File: src/rtl/gps_ack_pkg.sv
// Shared types and helpers for the acquisition peak tracker.
// Provides the result record, the FSM state type and the modulo code-phase distance.
package gps_ack_pkg;

    localparam int PRN_W       = 6;
    localparam int ACK_INT_W   = 16;
    localparam int ACK_PHASE_W = 10;
    localparam int ACK_DOP_W   = 16;

    typedef enum logic {
        ACK_ACCUM = 1'b0,
        ACK_DRAIN = 1'b1
    } ack_state_e;

    typedef struct packed {
        logic [PRN_W-1:0]              sat;
        logic [ACK_PHASE_W-1:0]        phase;
        logic signed [ACK_DOP_W-1:0]   dop;
        logic [ACK_INT_W-1:0]          peak;
        logic [ACK_INT_W-1:0]          second;
        logic                          det;
    } ack_result_t;

    // Circular chip distance; phases 0 and len-1 are one chip apart.
    function automatic int unsigned code_dist(input int unsigned a,
                                              input int unsigned b,
                                              input int unsigned len);
        int unsigned d;
        d = (a > b) ? (a - b) : (b - a);
        return (d > (len - d)) ? (len - d) : d;
    endfunction

endpackage

File: src/rtl/gps_ack_peak_cell.sv
// One correlator channel: best/second magnitude search with code-phase exclusion zone.
// The PRN is captured on the first dump of each block.
module gps_ack_peak_cell
    import gps_ack_pkg::*;
#(
    parameter int          INT_W    = 16,
    parameter int          PHASE_W  = 10,
    parameter int          DOP_W    = 16,
    parameter int unsigned CODE_LEN = 1023,
    parameter int unsigned EXCL     = 2
) (
    input  logic               clk,
    input  logic               rst,
    input  logic               clr,
    input  logic               upd,
    input  logic               first,
    input  logic [INT_W-1:0]   v,
    input  logic [PRN_W-1:0]   sat_in,
    input  logic [PHASE_W-1:0] code_phase,
    input  logic [DOP_W-1:0]   doppler,
    output logic [INT_W-1:0]   best,
    output logic [INT_W-1:0]   second,
    output logic [PHASE_W-1:0] phase,
    output logic [DOP_W-1:0]   dop,
    output logic [PRN_W-1:0]   sat
);

    logic [INT_W-1:0]   best_r;
    logic [INT_W-1:0]   second_r;
    logic [PHASE_W-1:0] phase_r;
    logic [DOP_W-1:0]   dop_r;
    logic [PRN_W-1:0]   sat_r;
    logic               far_s;

    // Is this dump outside the exclusion zone around the current best?
    always_comb begin
        far_s = (code_dist(32'(phase_r), 32'(code_phase), CODE_LEN) > EXCL);
    end

    // Peak registers; strict compares so ties keep the earlier dump.
    always_ff @(posedge clk or negedge rst) begin
        if (!rst) begin
            best_r   <= '0;
            second_r <= '0;
            phase_r  <= '0;
            dop_r    <= '0;
            sat_r    <= '0;
        end else if (clr) begin
            best_r   <= '0;
            second_r <= '0;
            phase_r  <= '0;
            dop_r    <= '0;
            sat_r    <= '0;
        end else if (upd) begin
            if (first) begin
                sat_r <= sat_in;
            end
            if (v > best_r) begin
                // An old best next to the new one is the same correlation lobe.
                second_r <= far_s ? best_r : second_r;
                best_r   <= v;
                phase_r  <= code_phase;
                dop_r    <= doppler;
            end else if ((v > second_r) && far_s) begin
                second_r <= v;
            end
        end
    end

    assign best   = best_r;
    assign second = second_r;
    assign phase  = phase_r;
    assign dop    = dop_r;
    assign sat    = sat_r;

endmodule

File: src/rtl/gps_ack_peak_tracker.sv
// Parallel acquisition peak tracker: NCH peak cells, block FSM and a valid/ready
// drain that reports one result per channel with side-peak ratio detection.
module gps_ack_peak_tracker
    import gps_ack_pkg::*;
#(
    parameter int          NCH      = 8,
    parameter int          INT_W    = ACK_INT_W,
    parameter int          PHASE_W  = ACK_PHASE_W,
    parameter int          DOP_W    = ACK_DOP_W,
    parameter int unsigned CODE_LEN = 1023,
    parameter int unsigned EXCL     = 2,
    parameter int          RATIO_SH = 1,
    localparam int         CH_W     = $clog2(NCH)
) (
    input  logic                   clk,
    input  logic                   rst,
    input  logic                   corr_valid,
    input  logic [NCH*PRN_W-1:0]   sat_id,
    input  logic [NCH*INT_W-1:0]   integ,
    input  logic [PHASE_W-1:0]     code_phase,
    input  logic [DOP_W-1:0]       doppler,
    input  logic                   block_done,
    input  logic [INT_W-1:0]       thresh,
    output logic                   res_valid,
    input  logic                   res_ready,
    output logic [CH_W-1:0]        res_ch,
    output logic [PRN_W-1:0]       res_sat,
    output logic [PHASE_W-1:0]     res_phase,
    output logic [DOP_W-1:0]       res_dop,
    output logic [INT_W-1:0]       res_peak,
    output logic [INT_W-1:0]       res_second,
    output logic                   res_det,
    output logic                   busy,
    output logic                   overrun
);

    ack_state_e         state_r, state_n;
    logic [CH_W-1:0]    ch_r;
    logic               first_r;
    logic               overrun_r;
    logic               upd_s, clr_s, accept_s, ovr_set_s, last_s;
    logic [INT_W:0]     diff_s, half_s;
    ack_result_t        res_s;

    logic [INT_W-1:0]   best_a   [NCH];
    logic [INT_W-1:0]   second_a [NCH];
    logic [PHASE_W-1:0] phase_a  [NCH];
    logic [DOP_W-1:0]   dop_a    [NCH];
    logic [PRN_W-1:0]   sat_a    [NCH];

    for (genvar g = 0; g < NCH; g++) begin : g_cell
        gps_ack_peak_cell #(
            .INT_W    (INT_W),
            .PHASE_W  (PHASE_W),
            .DOP_W    (DOP_W),
            .CODE_LEN (CODE_LEN),
            .EXCL     (EXCL)
        ) u_cell (
            .clk        (clk),
            .rst        (rst),
            .clr        (clr_s),
            .upd        (upd_s),
            .first      (first_r),
            .v          (integ[g*INT_W +: INT_W]),
            .sat_in     (sat_id[g*PRN_W +: PRN_W]),
            .code_phase (code_phase),
            .doppler    (doppler),
            .best       (best_a[g]),
            .second     (second_a[g]),
            .phase      (phase_a[g]),
            .dop        (dop_a[g]),
            .sat        (sat_a[g])
        );
    end

    assign last_s = (ch_r == CH_W'(NCH - 1));

    // Block state register.
    always_ff @(posedge clk or negedge rst) begin
        if (!rst) begin
            state_r <= ACK_ACCUM;
        end else begin
            state_r <= state_n;
        end
    end

    // Next state and per-cycle controls; a dump coincident with block_done is still taken.
    always_comb begin
        state_n   = state_r;
        upd_s     = 1'b0;
        clr_s     = 1'b0;
        accept_s  = 1'b0;
        ovr_set_s = 1'b0;
        case (state_r)
            ACK_ACCUM: begin
                upd_s = corr_valid;
                if (block_done) begin
                    state_n = ACK_DRAIN;
                end else begin
                    state_n = ACK_ACCUM;
                end
            end
            ACK_DRAIN: begin
                ovr_set_s = corr_valid | block_done;
                accept_s  = res_ready;
                if (res_ready && last_s) begin
                    state_n = ACK_ACCUM;
                    clr_s   = 1'b1;
                end else begin
                    state_n = ACK_DRAIN;
                end
            end
            default: begin
                state_n = ACK_ACCUM;
            end
        endcase
    end

    // Drain channel counter, held at zero while accumulating.
    always_ff @(posedge clk or negedge rst) begin
        if (!rst) begin
            ch_r <= '0;
        end else if (state_r == ACK_ACCUM) begin
            ch_r <= '0;
        end else if (accept_s) begin
            ch_r <= last_s ? '0 : ch_r + CH_W'(1);
        end
    end

    // First-dump flag for PRN capture, re-armed after every completed drain.
    always_ff @(posedge clk or negedge rst) begin
        if (!rst) begin
            first_r <= 1'b1;
        end else if (clr_s) begin
            first_r <= 1'b1;
        end else if (upd_s) begin
            first_r <= 1'b0;
        end
    end

    // Sticky overrun, cleared only by reset.
    always_ff @(posedge clk or negedge rst) begin
        if (!rst) begin
            overrun_r <= 1'b0;
        end else if (ovr_set_s) begin
            overrun_r <= 1'b1;
        end
    end

    // Result mux and detection; payload forced to zero outside DRAIN.
    always_comb begin
        res_s  = '0;
        diff_s = {1'b0, second_a[ch_r]};
        half_s = {1'b0, second_a[ch_r] >> RATIO_SH};
        if (state_r == ACK_DRAIN) begin
            diff_s       = {1'b0, best_a[ch_r]} - {1'b0, second_a[ch_r]};
            res_s.sat    = sat_a[ch_r];
            res_s.phase  = ACK_PHASE_W'(phase_a[ch_r]);
            res_s.dop    = ACK_DOP_W'(dop_a[ch_r]);
            res_s.peak   = ACK_INT_W'(best_a[ch_r]);
            res_s.second = ACK_INT_W'(second_a[ch_r]);
            res_s.det    = (best_a[ch_r] >= thresh) && (diff_s >= half_s);
        end else begin
            res_s = '0;
        end
    end

    assign res_valid  = (state_r == ACK_DRAIN);
    assign busy       = (state_r == ACK_DRAIN);
    assign res_ch     = (state_r == ACK_DRAIN) ? ch_r : '0;
    assign res_sat    = res_s.sat;
    assign res_phase  = PHASE_W'(res_s.phase);
    assign res_dop    = DOP_W'(res_s.dop);
    assign res_peak   = INT_W'(res_s.peak);
    assign res_second = INT_W'(res_s.second);
    assign res_det    = res_s.det;
    assign overrun    = overrun_r;

endmodule

File: config.mk
export PLATFORM = ihp-sg13g2
export DESIGN_NAME = gps_ack_peak_tracker
export DESIGN_NICKNAME = d
export VERILOG_FILES = /design/src/rtl/gps_ack_pkg.sv /design/src/rtl/gps_ack_peak_cell.sv /design/src/rtl/gps_ack_peak_tracker.sv
export SDC_FILE = /design/constraint.sdc
export NUM_CORES = 2
export LEC_CHECK = 0
export BUFFER_PORTS_ARGS = -buffer_cell sg13g2_buf_2
export CORE_ASPECT_RATIO = 1.75
export CORE_UTILIZATION = 45
export DETAILED_ROUTE_END_ITERATION = 7
export GPL_ROUTABILITY_DRIVEN = 1
export SKIP_LAST_GASP = 1
export SLEW_MARGIN = 20
export SYNTH_ARGS = -nofsm -noshare
export SYNTH_HDL_FRONTEND = slang
export SYNTH_SLANG_ARGS = --single-unit
File: constraint.sdc
create_clock -name clk -period 4 [get_ports clk]
set_clock_uncertainty 0.1 [all_clocks]
set_input_delay 0.2 -clock clk [delete_from_list [all_inputs] [get_ports clk]]
set_output_delay 0.2 -clock clk [all_outputs]
set_load 0.01 [all_outputs]
==> metrics.md <==
| Metric | Value |
|---|---|
| Pwr/cell area | ~360 nW/um2 |
| Least-Margin Pin Slew | roughly 0.81 ns |
| Die X | around 360 um |
| CP arrival | about 3.6 ns |
| Wire length on Metal3 | ~83000 um |
| Metal2 WL | roughly 110000 um |
| Synth Register Bits | approximately 520 |
| VDD IR-drop max | approximately 28000 uV |
| Worst path bufs/invs | 5 |
| CTS tree | done |
| Fmax | 0.259 GHz |
| Die area | about 210000 um2 |
| Number of clock buffers inserted by TritonCTS | between 80 and 90 |
| Tapcells | 0 |
| Crit path cell chain | buf_4 -> mux4_1 -> mux2_2 -> nor2b_1 -> o21ai_1 -> a221oi_1 -> buf_2 -> o21ai_1 -> nand3_1 -> a221oi_1 -> buf_1 -> buf_1 -> xnor2_1 -> nor2_1 -> a221oi_1 -> nand4_1 -> nand2b_1 -> o21ai_1 -> nand2_1 -> a221oi_1 -> a21oi_2 -> buf_2 |
| Max-Cap Viols | 0 |
| Period utilisation layout | between 90% and 100% |
| Hold Crit Class | in -> reg |
| Top FF cell, synth | dfrbpq_1 |
| Pin count of the biggest net entering global routing | 17 |
| I/O Buffers | a little under 300 |
| # fillers | between 10000 and 15000 |
| Antenna cells | 0 |
| Via count | ~46000 |
| GP Congestion | around 0.54 |
| Slowest stage delay, CP | ~0.26 ns |
| Std cell rows | roughly 150 |
| Core Box Area | 178000 um2 |
| RSZ-0062 raised after global routing | true |
| Final count of hold timing violations | 0 |
| Status | finished, violations left |
| Maximum level of the CTS H-tree | 4 |
| Root buffer cell | buf_16 |
| Most numerous cell in the Yosys netlist | nand2_1 |
| WL/cell | 35.7 um |
| Max-fanout violation count | 1 |
| List of most frequent post-synthesis cells | nand2_1 (958), buf_1 (685), o21ai_1 (538) |
| Clock Sinks | just over 500 |
| Top area cells in the synthesized netlist | dfrbpq_1 (31%), nand2_1 (8.6%), buf_1 (6.1%), o21ai_1 (6.0%), mux4_1 (6.0%) |
| Number of I/O pins | 294 |
| Area taken by flip-flops and latches | approximately 25000 um2 |
| Nets | approximately 6600 |
| Mapped Nets | roughly 6200 |
| Drt first pass iters | 5 |
| Slew Limit Fails | 0 |
| Dpl hpwl | between 150000 and 200000 um |
| Area Growth Syn to Fin | 9.55% |
| Initial core utilization | between 40% and 50% |
| Final Cell Area | 88600 um2 |
| CP max FO | 7 |
| Crit path required time | about 3.7 ns |
| Pleak | ~6100 nW |
| Initial antenna violation count | 4 |
| DRT antenna net count | 0 |
| Minimum clock period after layout | ~3.9 ns |
| Slowest cell on the critical path | mux4_1 |
| Remaining DRCs | 0 |
| Top-area cell type share of the netlist area | 31.4% |
| Initial DRC count | approximately 4700 |
| Min Hold Slack | ~0.06 ns |
| Clock latency on the worst-skew pair | between 0.3 and 0.4 ns |
| Final setup vio count | 0 |
| Die Y-Extent | between 500 and 600 um |
| Tot Pwr | about 32 mW |
| Critical Path Start Type | flop |
| Synth Area per Inst | between 10 and 15 um2 |
| Synth Cell Area | 80900 um2 |
| Most frequent CP cell | a221oi_1 |
| Sequential cell area fraction in the yosys report | 31.4% |
| DR vias/cell | just over 7 |
| Cells after Synth | 6024 |
| DRT Wirelength | about 230000 um |
| CP Capture Type | output pin |
| Yosys Warn Count | 1 |
| Share of cells above drive strength 1 | ~8% |
| Top delay family on crit path | compound AO/OA/AOI/OAI gates |
| Number of global-route vias before repair | around 41000 |
| CTS Buffer Depth | 3 |
| First-pass GRT wire length | 327000 um |
| Crit path kind | reg -> out |
| Grt ovf | 0 |
| Failing checks | max-fanout violations |
| DR WL Metal4 | roughly 32000 um |
| Relative max-transition margin | 67.8% |
| Area leader, netlist | dfrbpq_1 |
| GRT Overall Usage | between 10% and 20% |
| Placed inst area | 80600 um2 |
| Area occupied by multi-input gates | approximately 46000 um2 |
| Netlist cell types | between 40 and 50 |
| Clock slew at reported path FFs | 0.03 ns |
layout make-up:
| cell class | count | share of cell area (%) |
|---|---|---|
| Timing Repair Buffer | 1117 | 12.1 |
| Clock inverter | 1 | 0.00819 |
| Inverter | 297 | 1.84 |
| Sequential cell | 518 | 28.6 |
| Multi-Input combinational cell | 4351 | 52.4 |
| Clock buffer | 97 | 4.97 |
flip-flops by register name (all words and copies together) (netlist names):
| name | count |
|---|---|
| g_cell.u_cell.best | 128 |
| g_cell.u_cell.dop | 128 |
| g_cell.u_cell.second | 128 |
| g_cell.u_cell.phase | 80 |
| g_cell.u_cell.sat | 48 |
| ch_r | 3 |
| busy | 1 |
| first_r | 1 |
| overrun | 1 |
path summary, 6_finish.rpt:
check / from / endpoint / slack (ns) / cells after the start
max: ch_r[2] / res_det / 0.14 / 22
min: corr_valid / overrun / 0.06 / 3
max reg2reg: g_cell[3].u_cell.phase[1] / g_cell[3].u_cell.second[4] / 0.21 / 20
min reg2reg: overrun / overrun / 0.18 / 1
max in group asynchronous: rst / g_cell[7].u_cell.phase[6] / 2.01 / 7
min in group asynchronous: rst / g_cell[5].u_cell.dop[10] / 0.44 / 2
cells by family after synthesis:
| logic type | synth area share (%) |
|---|---|
| multiplexers | 11.8 |
| AND/OR/NAND/NOR | 26.0 |
| XOR/XNOR | 4.38 |
| flip-flops | 31.4 |
| AO/OA/AOI/OAI | 15.2 |
| buffers and inverters | 11.3 |
routing by layer:
metal	GRT usage, %	up-vias	part of all wire (%)
Metal4	3.30	43	14
Metal2	36.0	21600	50
Metal1	-	21500	-
Metal3	17.1	2781	36
Metal5	0	-	0.13
report_power, final:
part           switching [mW]  internal (mW)
registers                1.69           9.79
clock network            1.77           3.52
logic                    7.94           7.03
placed cells by master, fill, tap and decap left out, types with 6 or more instances in the layout:
| cell | instances |
|---|---|
| nand2_1 | 956 |
| buf_1 | 562 |
| o21ai_1 | 538 |
| dfrbpq_1 | 517 |
| a21oi_1 | 479 |
| buf_2 | 340 |
| nor2_1 | 329 |
| inv_1 | 291 |
| nand3_1 | 258 |
| mux2_1 | 251 |
| dlygate4sd3_1 | 196 |
| and2_1 | 166 |
| nand2b_1 | 148 |
| xnor2_1 | 134 |
| mux4_1 | 128 |
| nor3_1 | 127 |
| nor2b_1 | 124 |
| xor2_1 | 110 |
| buf_16 | 97 |
| nand4_1 | 83 |
| nor4_1 | 81 |
| a221oi_1 | 78 |
| a22oi_1 | 78 |
| a21o_1 | 72 |
| or2_1 | 43 |
| and3_1 | 29 |
| or3_1 | 29 |
| nand3b_1 | 19 |
| or4_1 | 19 |
| and4_1 | 16 |
| a21oi_2 | 13 |
| nor4_2 | 13 |
| buf_8 | 10 |
| buf_4 | 9 |
| nand2b_2 | 6 |
| inv_2 | 6 |
worst min-delay path, stage by stage:
cell      delay, ns
buf_2          0.12
o21ai_1        0.09
nand2b_1       0.03
through the flow:
| stage | util [%] | setup TNS (ns) | setup WS (ns) | cells |
|---|---|---|---|---|
| after floorplan | - | 0 | 1.05 | 6024 |
| final | 49.8 | 0 | 0.136 | 6381 |
| after global placement | 45.3 | 0 | 0.156 | 6061 |
| after global routing | 49.8 | -0.149 | -0.149 | 6381 |
| after CTS | 49.6 | -0.0661 | -0.0661 | 6357 |
| after detailed placement | 45.3 | 0 | 0.108 | 6061 |
repair_timing:
item                                    in CTS  in global routing
resized for setup                            7                 32
endpoints found under the setup margin       4                 11
gates cloned                                 0                  0
endpoints found under the hold margin      378                  0
setup buffers                                2                 24
pin swaps                                    2                 15
hold buffers                               196                  0
(Power assumes the default switching activity.)
